### src/rtl/enigma_rotor_stepper.sv
// enigma_rotor_stepper
// Rotor-position controller for the Enigma datapath. Each accepted keypress
// advances the three rotor offsets, then waits a settle window before
// pulsing step_done so the combinational cipher path can be latched.
//
// Build option: define DOUBLE_STEP_EN for historical Enigma I stepping
// (middle-rotor double step). Without it the rotors step like an odometer.
//
// state  | meaning
// IDLE   | waiting for a key or a load
// SETTLE | positions updated, counting down the settle window
// DONE   | step_done high for this single cycle

module enigma_rotor_stepper #(
    parameter int NOTCH1        = 16,
    parameter int NOTCH2        = 4,
    parameter int SETTLE_CYCLES = 4
) (
    input  logic       clk,
    input  logic       rst_n,
    input  logic       key_valid,
    input  logic       load,
    input  logic [4:0] load_pos1,
    input  logic [4:0] load_pos2,
    input  logic [4:0] load_pos3,
    output logic [4:0] rotate1,
    output logic [4:0] rotate2,
    output logic [4:0] rotate3,
    output logic       busy,
    output logic       step_done,
    output logic       key_drop
);

    typedef enum logic [1:0] {IDLE, SETTLE, DONE} state_t;

    localparam logic [4:0] N1       = 5'(NOTCH1);
    localparam logic [4:0] N2       = 5'(NOTCH2);
    localparam logic [3:0] CNT_INIT = 4'(SETTLE_CYCLES - 1);

    state_t     state, state_nx;
    logic [3:0] cnt, cnt_nx;
    logic [4:0] rot1_nx, rot2_nx, rot3_nx;
    logic       busy_nx, done_nx, drop_nx;
    logic       adv2, adv3;

    function automatic logic [4:0] wrap_inc(input logic [4:0] p);
        return (p >= 5'd25) ? 5'd0 : p + 5'd1;
    endfunction

    // Load values 26..31 fold back into the 0..25 range.
    function automatic logic [4:0] mod26(input logic [4:0] v);
        return (v >= 5'd26) ? v - 5'd26 : v;
    endfunction

    // Turnover decisions on the pre-step positions.
    always_comb begin
`ifdef DOUBLE_STEP_EN
        adv2 = (rotate1 == N1) || (rotate2 == N2);
        adv3 = (rotate2 == N2);
`else
        adv2 = (rotate1 == N1);
        adv3 = (rotate2 == N2) && (rotate1 == N1);
`endif
    end

    // Next-state and next-output logic; load overrides everything.
    always_comb begin
        state_nx = state;
        cnt_nx   = cnt;
        rot1_nx  = rotate1;
        rot2_nx  = rotate2;
        rot3_nx  = rotate3;
        busy_nx  = busy;
        done_nx  = 1'b0;
        drop_nx  = 1'b0;
        if (load) begin
            rot1_nx  = mod26(load_pos1);
            rot2_nx  = mod26(load_pos2);
            rot3_nx  = mod26(load_pos3);
            state_nx = IDLE;
            busy_nx  = 1'b0;
            cnt_nx   = 4'd0;
            drop_nx  = key_valid;
        end else begin
            case (state)
                IDLE: begin
                    if (key_valid) begin
                        rot1_nx  = wrap_inc(rotate1);
                        if (adv2) rot2_nx = wrap_inc(rotate2);
                        if (adv3) rot3_nx = wrap_inc(rotate3);
                        state_nx = SETTLE;
                        busy_nx  = 1'b1;
                        cnt_nx   = CNT_INIT;
                    end
                end
                SETTLE: begin
                    drop_nx = key_valid;
                    if (cnt == 4'd0) begin
                        state_nx = DONE;
                        done_nx  = 1'b1;
                    end else begin
                        cnt_nx = cnt - 4'd1;
                    end
                end
                DONE: begin
                    drop_nx  = key_valid;
                    state_nx = IDLE;
                    busy_nx  = 1'b0;
                end
                default: begin
                    state_nx = IDLE;
                    busy_nx  = 1'b0;
                end
            endcase
        end
    end

    // State and registered outputs.
    always_ff @(posedge clk or negedge rst_n) begin
        if (!rst_n) begin
            state     <= IDLE;
            cnt       <= 4'd0;
            rotate1   <= 5'd0;
            rotate2   <= 5'd0;
            rotate3   <= 5'd0;
            busy      <= 1'b0;
            step_done <= 1'b0;
            key_drop  <= 1'b0;
        end else begin
            state     <= state_nx;
            cnt       <= cnt_nx;
            rotate1   <= rot1_nx;
            rotate2   <= rot2_nx;
            rotate3   <= rot3_nx;
            busy      <= busy_nx;
            step_done <= done_nx;
            key_drop  <= drop_nx;
        end
    end

endmodule
### config.mk
export PLATFORM = ihp-sg13g2
export DESIGN_NAME = enigma_rotor_stepper
export DESIGN_NICKNAME = d
export VERILOG_FILES = /design/src/rtl/enigma_rotor_stepper.sv
export SDC_FILE = /design/constraint.sdc
export NUM_CORES = 1
export LEC_CHECK = 0
export ABC_AREA = 1
export BUFFER_PORTS_ARGS = -buffer_cell sg13g2_buf_4
export CORE_MARGIN = 20
export CORE_UTILIZATION = 61
export CTS_BUF_LIST = sg13g2_buf_4
export DETAILED_ROUTE_END_ITERATION = 10
export PLACE_DENSITY = 0.95
export SLEW_MARGIN = 20
export SYNTH_ARGS = -nofsm -noshare
export SYNTH_HDL_FRONTEND = slang
export SYNTH_SLANG_ARGS = --single-unit
### constraint.sdc
create_clock -name clk -period 2.57 [get_ports clk]
set_input_delay 0.771 -clock clk [delete_from_list [all_inputs] [get_ports clk]]
set_output_delay 0.771 -clock clk [all_outputs]
set_load 0.005 [all_outputs]
==> impl_metrics.xml, run 1 <==
<?xml version="1.0" encoding="UTF-8"?>
<metrics>
  <group name="pwr">
    <metric name="power_frac_clock" unit="%">14.3</metric>
    <metric name="internal_power" unit="mW">0.783</metric>
    <metric name="p_sw_share" unit="%">24.0</metric>
    <metric name="share_seq_of_total_power" unit="%">61.7</metric>
    <metric name="worst_ir_drop_vdd" unit="uV">2180</metric>
    <metric name="power.static_leakage" unit="nW">72.0</metric>
    <metric name="combPwrFrac" unit="%">24.0</metric>
    <metric name="powerDensity" unit="mW/mm^2">301</metric>
    <metric name="p_sw" unit="mW">0.248</metric>
  </group>
  <group name="critical_path">
    <metric name="worstSetupPathType" unit="">in2reg</metric>
    <metric name="worstRegToRegCells" unit="">6</metric>
    <metric name="maximum_cell_stage_delay_along_the_critical_path" unit="ps">200</metric>
    <metric name="critical_path.top_delay_family" unit="">buffers and inverters</metric>
    <metric name="ff2ff_setup_slack" unit="ps">1550</metric>
    <metric name="critical_path_depth" unit="">8</metric>
    <metric name="crit_buf_inv" unit="">3</metric>
    <metric name="critPathCapture" unit="">rotate1[4]$_DFFE_PN0P_</metric>
    <metric name="setup.worst_path.start_class" unit="">input pin</metric>
    <metric name="worstPathArrival" unit="ps">1580</metric>
    <metric name="worstReg2RegEnd" unit="">rotate3[0]$_DFFE_PN0P_</metric>
    <metric name="startpoint_of_the_lowest_slack_register_to_register_path" unit="">rotate2[0]$_DFFE_PN0P_</metric>
    <metric name="cp_max_fo" unit="">7</metric>
    <metric name="worstPathRequired" unit="ps">2640</metric>
    <metric name="critPathLaunch" unit="">load</metric>
    <metric name="cp_slowest_cell" unit="">sg13g2_a21oi_1</metric>
    <metric name="critPathCaptureType" unit="">register</metric>
    <metric name="crit_path_cell_trace" unit="">buf_4 -&gt; buf_1 -&gt; buf_1 -&gt; a21oi_1 -&gt; nand2_1 -&gt; nand2_1 -&gt; nand2_1 -&gt; nand2_1</metric>
    <metric name="critical-path-top-cell-by-count" unit="">sg13g2_nand2_1</metric>
  </group>
  <group name="final_layout">
    <metric name="drive_gt1_share" unit="%">18.5</metric>
    <metric name="antenna_cells" unit="">0</metric>
    <metric name="register_area" unit="sq mm">0.00118</metric>
    <metric name="area_growth" unit="%">21.9</metric>
    <metric name="nNetsFinal" unit="">292</metric>
    <metric name="multi_input_comb_area" unit="sq mm">0.00146</metric>
    <metric name="nFillCells" unit="">222</metric>
  </group>
  <group name="clock_tree">
    <metric name="post_cts.resized_instances" unit="">0</metric>
    <metric name="cts_hold_buffers" unit="">0</metric>
    <metric name="clk-insertion-delay-late" unit="ps">190</metric>
    <metric name="clock_tree_from_tritoncts" unit="">built</metric>
    <metric name="cts.path.max_buffers" unit="">2</metric>
    <metric name="cts.clk_slew.worst_paths" unit="ps">40</metric>
    <metric name="postCtsSetupRepairBufs" unit="">0</metric>
    <metric name="clock_tree.htree_level_count" unit="">2</metric>
    <metric name="cts_root_buffer" unit="">sg13g2_buf_4</metric>
    <metric name="cts_inserted_buffers" unit="">5</metric>
    <metric name="cts_sinks" unit="">24</metric>
  </group>
  <group name="place">
    <metric name="dpl_worst_slack" unit="ps">872</metric>
    <metric name="detailedPlacementHpwl" unit="mm">4.51</metric>
    <metric name="rd_place_congestion" unit="">0.498</metric>
    <metric name="port_buffers" unit="">36</metric>
  </group>
  <group name="floorplan">
    <metric name="fp.dieW" unit="microns">108</metric>
    <metric name="fp.dieH" unit="microns">108</metric>
    <metric name="tap_cells" unit="">0</metric>
    <metric name="dieArea" unit="sq mm">0.0116</metric>
    <metric name="placeableCoreArea" unit="sq mm">0.00432</metric>
    <metric name="placementRows" unit="">17</metric>
    <metric name="start_util" unit="%">65.0</metric>
    <metric name="boundaryPins" unit="">37</metric>
  </group>
  <group name="sta">
    <metric name="setup_slack" unit="ps">1070</metric>
    <metric name="post-route-period-util" unit="%">58.5</metric>
    <metric name="max_slew.worst_pin.slew" unit="ps">228</metric>
    <metric name="final-setup-viol-count" unit="">0</metric>
    <metric name="finalClockSkew" unit="ps">2.16</metric>
    <metric name="finalMaxSlewViolations" unit="">0</metric>
    <metric name="setup-tns-final" unit="ps">0</metric>
    <metric name="relSlewSlack" unit="%">90.9</metric>
    <metric name="max_fanout_violation_count" unit="">0</metric>
    <metric name="report.final.hold_viol_count" unit="">0</metric>
    <metric name="unrepaired_setup_endpoints_after_global_routing" unit="">false</metric>
    <metric name="maxClockFrequency" unit="MHz">665</metric>
    <metric name="timing.final.crit_period" unit="ps">1500</metric>
  </group>
  <group name="route">
    <metric name="dr.first_iter.drc_count" unit="">66</metric>
    <metric name="routed-wl-metal4" unit="microns">312</metric>
    <metric name="wirelength" unit="mm">5.51</metric>
    <metric name="remaining_drc_errors" unit="">0</metric>
    <metric name="detail_route.vias_per_cell" unit="">5.69</metric>
    <metric name="wire_per_inst" unit="microns">20.3</metric>
    <metric name="firstDrtPassIters" unit="">4</metric>
    <metric name="route.vias.total" unit="">1543</metric>
    <metric name="wl_metal3" unit="mm">2.15</metric>
    <metric name="wl_metal2" unit="mm">3.05</metric>
    <metric name="drtAntennaViolNets" unit="">0</metric>
  </group>
  <group name="yosys">
    <metric name="syn_avg_cell_area" unit="sq um">12.4</metric>
    <metric name="syn-num-nets" unit="">245</metric>
    <metric name="synth_seq_cells" unit="">24</metric>
    <metric name="synth-warning-count" unit="">1</metric>
    <metric name="ys_types" unit="">20</metric>
    <metric name="synth_seq_area_share" unit="%">41.9</metric>
    <metric name="netlist_area" unit="sq mm">0.00281</metric>
    <metric name="syn-instance-count" unit="">226</metric>
  </group>
  <group name="flow_run">
    <metric name="timing.max_cap.violations" unit="">0</metric>
  </group>
  <group name="global_route">
    <metric name="globalRouteOverflowTotal" unit="">0</metric>
    <metric name="grt_pass1_wl" unit="mm">9.01</metric>
    <metric name="number_of_global_route_vias_before_repair" unit="">1496</metric>
    <metric name="groute.usage.overall" unit="%">7.09</metric>
    <metric name="antenna_found_initial" unit="">0</metric>
    <metric name="grt_max_degree" unit="">9</metric>
  </group>
  <group name="hold_path">
    <metric name="class_of_the_tightest_hold_or_removal_check" unit="">reg2reg</metric>
  </group>
  <group name="run_status">
    <metric name="run_status" unit="">complete, no violations</metric>
  </group>
</metrics>
logic make-up after synthesis:
group | synth area share, %
simple gates | 41.5
buf+inv | 5.95
compound gates | 8.54
flops | 41.9
xor+xnor | 2.07
cell usage after synthesis:
master	number	area share, %
sg13g2_dfrbpq_1	24	42
sg13g2_nor2b_1	4	1.3
sg13g2_nor2_2	6	2.3
sg13g2_o21ai_1	8	2.6
sg13g2_inv_1	22	4.3
sg13g2_nand3b_1	2	0.91
sg13g2_xnor2_1	4	2.1
sg13g2_a21oi_1	16	5.2
sg13g2_nand2b_1	7	2.3
sg13g2_a22oi_1	2	0.77
sg13g2_and2_1	1	0.32
sg13g2_buf_4	1	0.52
sg13g2_nand2_2	1	0.39
sg13g2_nor3_1	1	0.32
sg13g2_nand4_1	1	0.39
sg13g2_nand3_1	27	8.7
sg13g2_nor2_1	16	4.1
sg13g2_inv_2	2	0.52
sg13g2_buf_2	2	0.65
sg13g2_nand2_1	79	20
sequential cells by signal, indices dropped and copies added, names as in the netlist:
name	count
cnt	4
busy	1
rotate3	5
step_done	1
state	2
key_drop	1
rotate1	5
rotate2	5
cells in the final DEF, fill, tap and decap left out:
cell and instances:
sg13g2_nand2_1 79, sg13g2_buf_4 41, sg13g2_nand3_1 27, sg13g2_dfrbpq_1 24
sg13g2_inv_1 22, sg13g2_nor2_1 16, sg13g2_a21oi_1 16, sg13g2_o21ai_1 8
sg13g2_nand2b_1 7, sg13g2_buf_1 7, sg13g2_nor2_2 6, sg13g2_xnor2_1 4
sg13g2_nor2b_1 4, sg13g2_nand3b_1 2, sg13g2_inv_2 2, sg13g2_a22oi_1 2
sg13g2_nand2_2 1, sg13g2_nor3_1 1, sg13g2_nand4_1 1, sg13g2_and2_1 1
area by class of cell:
cell class / count / area share (%)
clock buffers: 5 / 2.12
inverters: 24 / 3.93
flip-flops and latches: 24 / 34.4
multi-input cells: 175 / 42.8
repair buffers: 43 / 16.8
metrics by stage:
step / utilization (%) / std cells / hold slack (ps) / instance area [sq um] / power (mW)
6_report: 79.2 / 271 / 279 / 3420 / 1.03
5_1_grt: 79.2 / 271 / 291 / 3420 / 1.09
4_1_cts: 79.2 / 271 / 282 / 3420 / 1.04
3_5_place_dp: 77.5 / 266 / 272 / 3350 / 0.888
3_3_place_gp: 77.5 / 266 / 267 / 3350 / 0.879
2_1_floorplan: - / 226 / 257 / 2810 / 0.764
worst min-delay path by stage:
stage | from | endpoint | slack (ps) | depth (start not counted)
2_1_floorplan | cnt[3]$_DFFE_PN0P_ | cnt[3]$_DFFE_PN0P_ | 260 | 1
3_3_place_gp | cnt[3]$_DFFE_PN0P_ | cnt[3]$_DFFE_PN0P_ | 270 | 1
3_5_place_dp | cnt[3]$_DFFE_PN0P_ | cnt[3]$_DFFE_PN0P_ | 270 | 1
4_1_cts | cnt[3]$_DFFE_PN0P_ | cnt[3]$_DFFE_PN0P_ | 280 | 1
5_1_grt | cnt[3]$_DFFE_PN0P_ | cnt[3]$_DFFE_PN0P_ | 290 | 1
6_report | cnt[3]$_DFFE_PN0P_ | cnt[3]$_DFFE_PN0P_ | 280 | 1
layer usage:
layer | share of wire (%) | vias to the layer above | GRT usage [%]
Metal3 | 39 | 51 | 9.52
Metal5 | 0 | - | 0
Metal2 | 55 | 662 | 20.0
Metal4 | 5.7 | 0 | 0.302
Metal1 | - | 830 | -
power groups by stage:
stage	registers, mW	logic (mW)	clock network (mW)
2_1_floorplan	0.629	0.135	0
3_3_place_gp	0.641	0.237	0
3_5_place_dp	0.642	0.246	0
4_1_cts	0.636	0.249	0.151
5_1_grt	0.644	0.279	0.163
6_report	0.636	0.247	0.147
Note: power is estimated with default switching activity, not from simulation.
==> run 2, diff against run 1 <==
CORE_UTILIZATION = 51   (was 61)
PLACE_DENSITY = 0.86   (was 0.95)
clock period = 1.3 ns   (was 2.57 ns; I/O delays follow)
==> run 2 against run 1 <==
Setup slack got worse by 780 ps. Global-route usage down 1.1 points. Sequential cell count is the same. Non-clock buffer count is 1 lower. Wire length is 6.6% lower. Register-to-register slack worse by 1300 ps. Count of clock-buffer cells in the layout stayed put. Critical path depth decreased by 2. Cell area down 0.16%. First-iteration DRC count rose by 32%. Final cell count is 0.37% lower. Sequential share of layout area increased by 0.055 points.
==> impl_metrics.xml, run 2 (same netlist as run 1, synthesis figures left out) <==
<?xml version="1.0" encoding="UTF-8"?>
<metrics>
  <group name="critical_path">
    <metric name="ff2ff_setup_slack" unit="ps">290</metric>
    <metric name="critical_path_depth" unit="">6</metric>
    <metric name="startpoint_of_the_lowest_slack_register_to_register_path" unit="">rotate2[0]$_DFFE_PN0P_</metric>
    <metric name="maximum_cell_stage_delay_along_the_critical_path" unit="ps">240</metric>
    <metric name="worstPathArrival" unit="ps">1080</metric>
    <metric name="worstSetupPathType" unit="">reg2reg</metric>
    <metric name="cp_max_fo" unit="">7</metric>
    <metric name="critical_path.top_delay_family" unit="">simple AND/OR/NAND/NOR gates</metric>
    <metric name="critPathCapture" unit="">rotate3[1]$_DFFE_PN0P_</metric>
    <metric name="cp_slowest_cell" unit="">sg13g2_dfrbpq_1</metric>
    <metric name="worstRegToRegCells" unit="">6</metric>
    <metric name="critPathCaptureType" unit="">register</metric>
    <metric name="worstPathRequired" unit="ps">1370</metric>
    <metric name="crit_path_cell_trace" unit="">nor2_2 -&gt; nor2b_1 -&gt; nand3_1 -&gt; nand2_2 -&gt; nand2_1 -&gt; nand2_1</metric>
    <metric name="crit_buf_inv" unit="">0</metric>
    <metric name="worstReg2RegEnd" unit="">rotate3[1]$_DFFE_PN0P_</metric>
    <metric name="critPathLaunch" unit="">rotate2[0]$_DFFE_PN0P_</metric>
    <metric name="setup.worst_path.start_class" unit="">register</metric>
    <metric name="critical-path-top-cell-by-count" unit="">sg13g2_nand2_1</metric>
  </group>
  <group name="final_layout">
    <metric name="nFillCells" unit="">256</metric>
    <metric name="multi_input_comb_area" unit="sq mm">0.00146</metric>
    <metric name="mostFrequentLayoutCell" unit="">sg13g2_nand2_1</metric>
    <metric name="post-route-cell-area" unit="sq mm">0.00341</metric>
    <metric name="antenna_cells" unit="">0</metric>
    <metric name="area_growth" unit="%">21.7</metric>
    <metric name="register_area" unit="sq mm">0.00118</metric>
    <metric name="final_cell_mix" unit="">sg13g2_nand2_1 (79), sg13g2_buf_4 (41), sg13g2_nand3_1 (27)</metric>
    <metric name="nNetsFinal" unit="">291</metric>
    <metric name="largestRegisters" unit="">rotate1: 5 flops, rotate2: 5 flops, rotate3: 5 flops</metric>
    <metric name="drive_gt1_share" unit="%">18.9</metric>
  </group>
  <group name="global_route">
    <metric name="globalRouteOverflowTotal" unit="">0</metric>
    <metric name="antenna_found_initial" unit="">0</metric>
    <metric name="grt_pass1_wl" unit="mm">8.68</metric>
    <metric name="number_of_global_route_vias_before_repair" unit="">1523</metric>
    <metric name="grt_max_degree" unit="">9</metric>
    <metric name="groute.usage.overall" unit="%">5.97</metric>
  </group>
  <group name="floorplan">
    <metric name="tap_cells" unit="">0</metric>
    <metric name="start_util" unit="%">55.8</metric>
    <metric name="dieArea" unit="sq mm">0.0130</metric>
    <metric name="placeableCoreArea" unit="sq mm">0.00503</metric>
    <metric name="fp.dieW" unit="microns">114</metric>
    <metric name="placementRows" unit="">18</metric>
    <metric name="fp.dieH" unit="microns">114</metric>
    <metric name="boundaryPins" unit="">37</metric>
  </group>
  <group name="sta">
    <metric name="max_slew.worst_pin.slew" unit="ps">232</metric>
    <metric name="relSlewSlack" unit="%">90.8</metric>
    <metric name="setup_slack" unit="ps">289</metric>
    <metric name="finalClockSkew" unit="ps">5.12</metric>
    <metric name="final-setup-viol-count" unit="">0</metric>
    <metric name="unrepaired_setup_endpoints_after_global_routing" unit="">false</metric>
    <metric name="finalMaxSlewViolations" unit="">0</metric>
    <metric name="max_fanout_violation_count" unit="">0</metric>
    <metric name="finalHoldWorstSlack" unit="ps">277</metric>
    <metric name="post-route-period-util" unit="%">77.8</metric>
    <metric name="maxClockFrequency" unit="MHz">989</metric>
    <metric name="timing.final.crit_period" unit="ps">1010</metric>
    <metric name="report.final.hold_viol_count" unit="">0</metric>
    <metric name="setup-tns-final" unit="ps">0</metric>
  </group>
  <group name="route">
    <metric name="wire_per_inst" unit="microns">19.1</metric>
    <metric name="detail_route.vias_per_cell" unit="">5.49</metric>
    <metric name="routed.top_layer" unit="">Metal4</metric>
    <metric name="route.vias.total" unit="">1481</metric>
    <metric name="wl_metal2" unit="mm">2.78</metric>
    <metric name="wirelength" unit="mm">5.15</metric>
    <metric name="remaining_drc_errors" unit="">0</metric>
    <metric name="firstDrtPassIters" unit="">4</metric>
    <metric name="routed-wl-metal4" unit="microns">131</metric>
    <metric name="drtAntennaViolNets" unit="">0</metric>
    <metric name="dr.first_iter.drc_count" unit="">87</metric>
    <metric name="wl_metal3" unit="mm">2.24</metric>
  </group>
  <group name="place">
    <metric name="detailedPlacementHpwl" unit="mm">4.25</metric>
    <metric name="placedInstanceArea" unit="sq mm">0.00334</metric>
    <metric name="port_buffers" unit="">36</metric>
    <metric name="rd_place_congestion" unit="">0.495</metric>
    <metric name="dpl_worst_slack" unit="ps">114</metric>
  </group>
  <group name="hold_path">
    <metric name="class_of_the_tightest_hold_or_removal_check" unit="">reg2reg</metric>
  </group>
  <group name="clock_tree">
    <metric name="cts.clk_slew.worst_paths" unit="ps">50</metric>
    <metric name="clk-insertion-delay-late" unit="ps">190</metric>
    <metric name="post_cts.resized_instances" unit="">0</metric>
    <metric name="cts_inserted_buffers" unit="">5</metric>
    <metric name="cts_hold_buffers" unit="">0</metric>
    <metric name="cts_root_buffer" unit="">sg13g2_buf_4</metric>
    <metric name="cts_sinks" unit="">24</metric>
    <metric name="postCtsSetupRepairBufs" unit="">0</metric>
    <metric name="cts.path.max_buffers" unit="">2</metric>
    <metric name="clock_tree_from_tritoncts" unit="">built</metric>
    <metric name="clock_tree.htree_level_count" unit="">2</metric>
  </group>
  <group name="pwr">
    <metric name="p_total" unit="mW">2.02</metric>
    <metric name="worst_ir_drop_vdd" unit="uV">12300</metric>
    <metric name="power.static_leakage" unit="nW">122</metric>
    <metric name="powerDensity" unit="mW/mm^2">592</metric>
  </group>
  <group name="flow_run">
    <metric name="timing.max_cap.violations" unit="">0</metric>
  </group>
  <group name="run_status">
    <metric name="run_status" unit="">complete, no violations</metric>
  </group>
</metrics>
-- run 2: changes by cell type in the layout (fill, tap and decap cells not counted) --
cell / previous run / this run
sg13g2_buf_1: 7 / 5
sg13g2_buf_2: 0 / 1
-- run 2: layout make-up --
type,count,area share [%]
timing repair buffer,42,16.6
inverter,24,3.93
sequential,24,34.4
clock buffer,5,2.13
multi-input combinational,175,42.8
-- run 2: how the worst min path moves through the flow --
stage	cells after the start	startpoint	slack (ps)	to
6_report	1	cnt[3]$_DFFE_PN0P_	280	cnt[3]$_DFFE_PN0P_
5_1_grt	1	cnt[3]$_DFFE_PN0P_	290	cnt[3]$_DFFE_PN0P_
3_5_place_dp	1	cnt[3]$_DFFE_PN0P_	270	cnt[3]$_DFFE_PN0P_
3_3_place_gp	1	cnt[3]$_DFFE_PN0P_	270	cnt[3]$_DFFE_PN0P_
4_1_cts	1	cnt[3]$_DFFE_PN0P_	280	cnt[3]$_DFFE_PN0P_
2_1_floorplan	1	cnt[3]$_DFFE_PN0P_	260	cnt[3]$_DFFE_PN0P_
-- run 2: per-layer routing --
metal | track usage, % | vias to the layer above
Metal2 | 15.2 | 628
Metal3 | 9.37 | 24
Metal4 | 0 | 0
Metal5 | 0 | -
Metal1 | - | 829
-- run 2: per-stage QoR --
| stage | utilization (%) | instances |
|---|---|---|
| 6_report | 67.9 | 270 |
| 5_1_grt | 67.9 | 270 |
| 4_1_cts | 67.9 | 270 |
| 3_5_place_dp | 66.4 | 265 |
| 3_3_place_gp | 66.4 | 265 |
| 2_1_floorplan | - | 226 |
-- run 2: report_power, final --
| part | total [mW] | switching (mW) | internal, mW |
|---|---|---|---|
| combinational | 0.476 | 0.226 | 0.250 |
| clock | 0.289 | 0.147 | 0.142 |
| sequential | 1.26 | 0.102 | 1.16 |
| total | 2.02 | 0.474 | 1.55 |
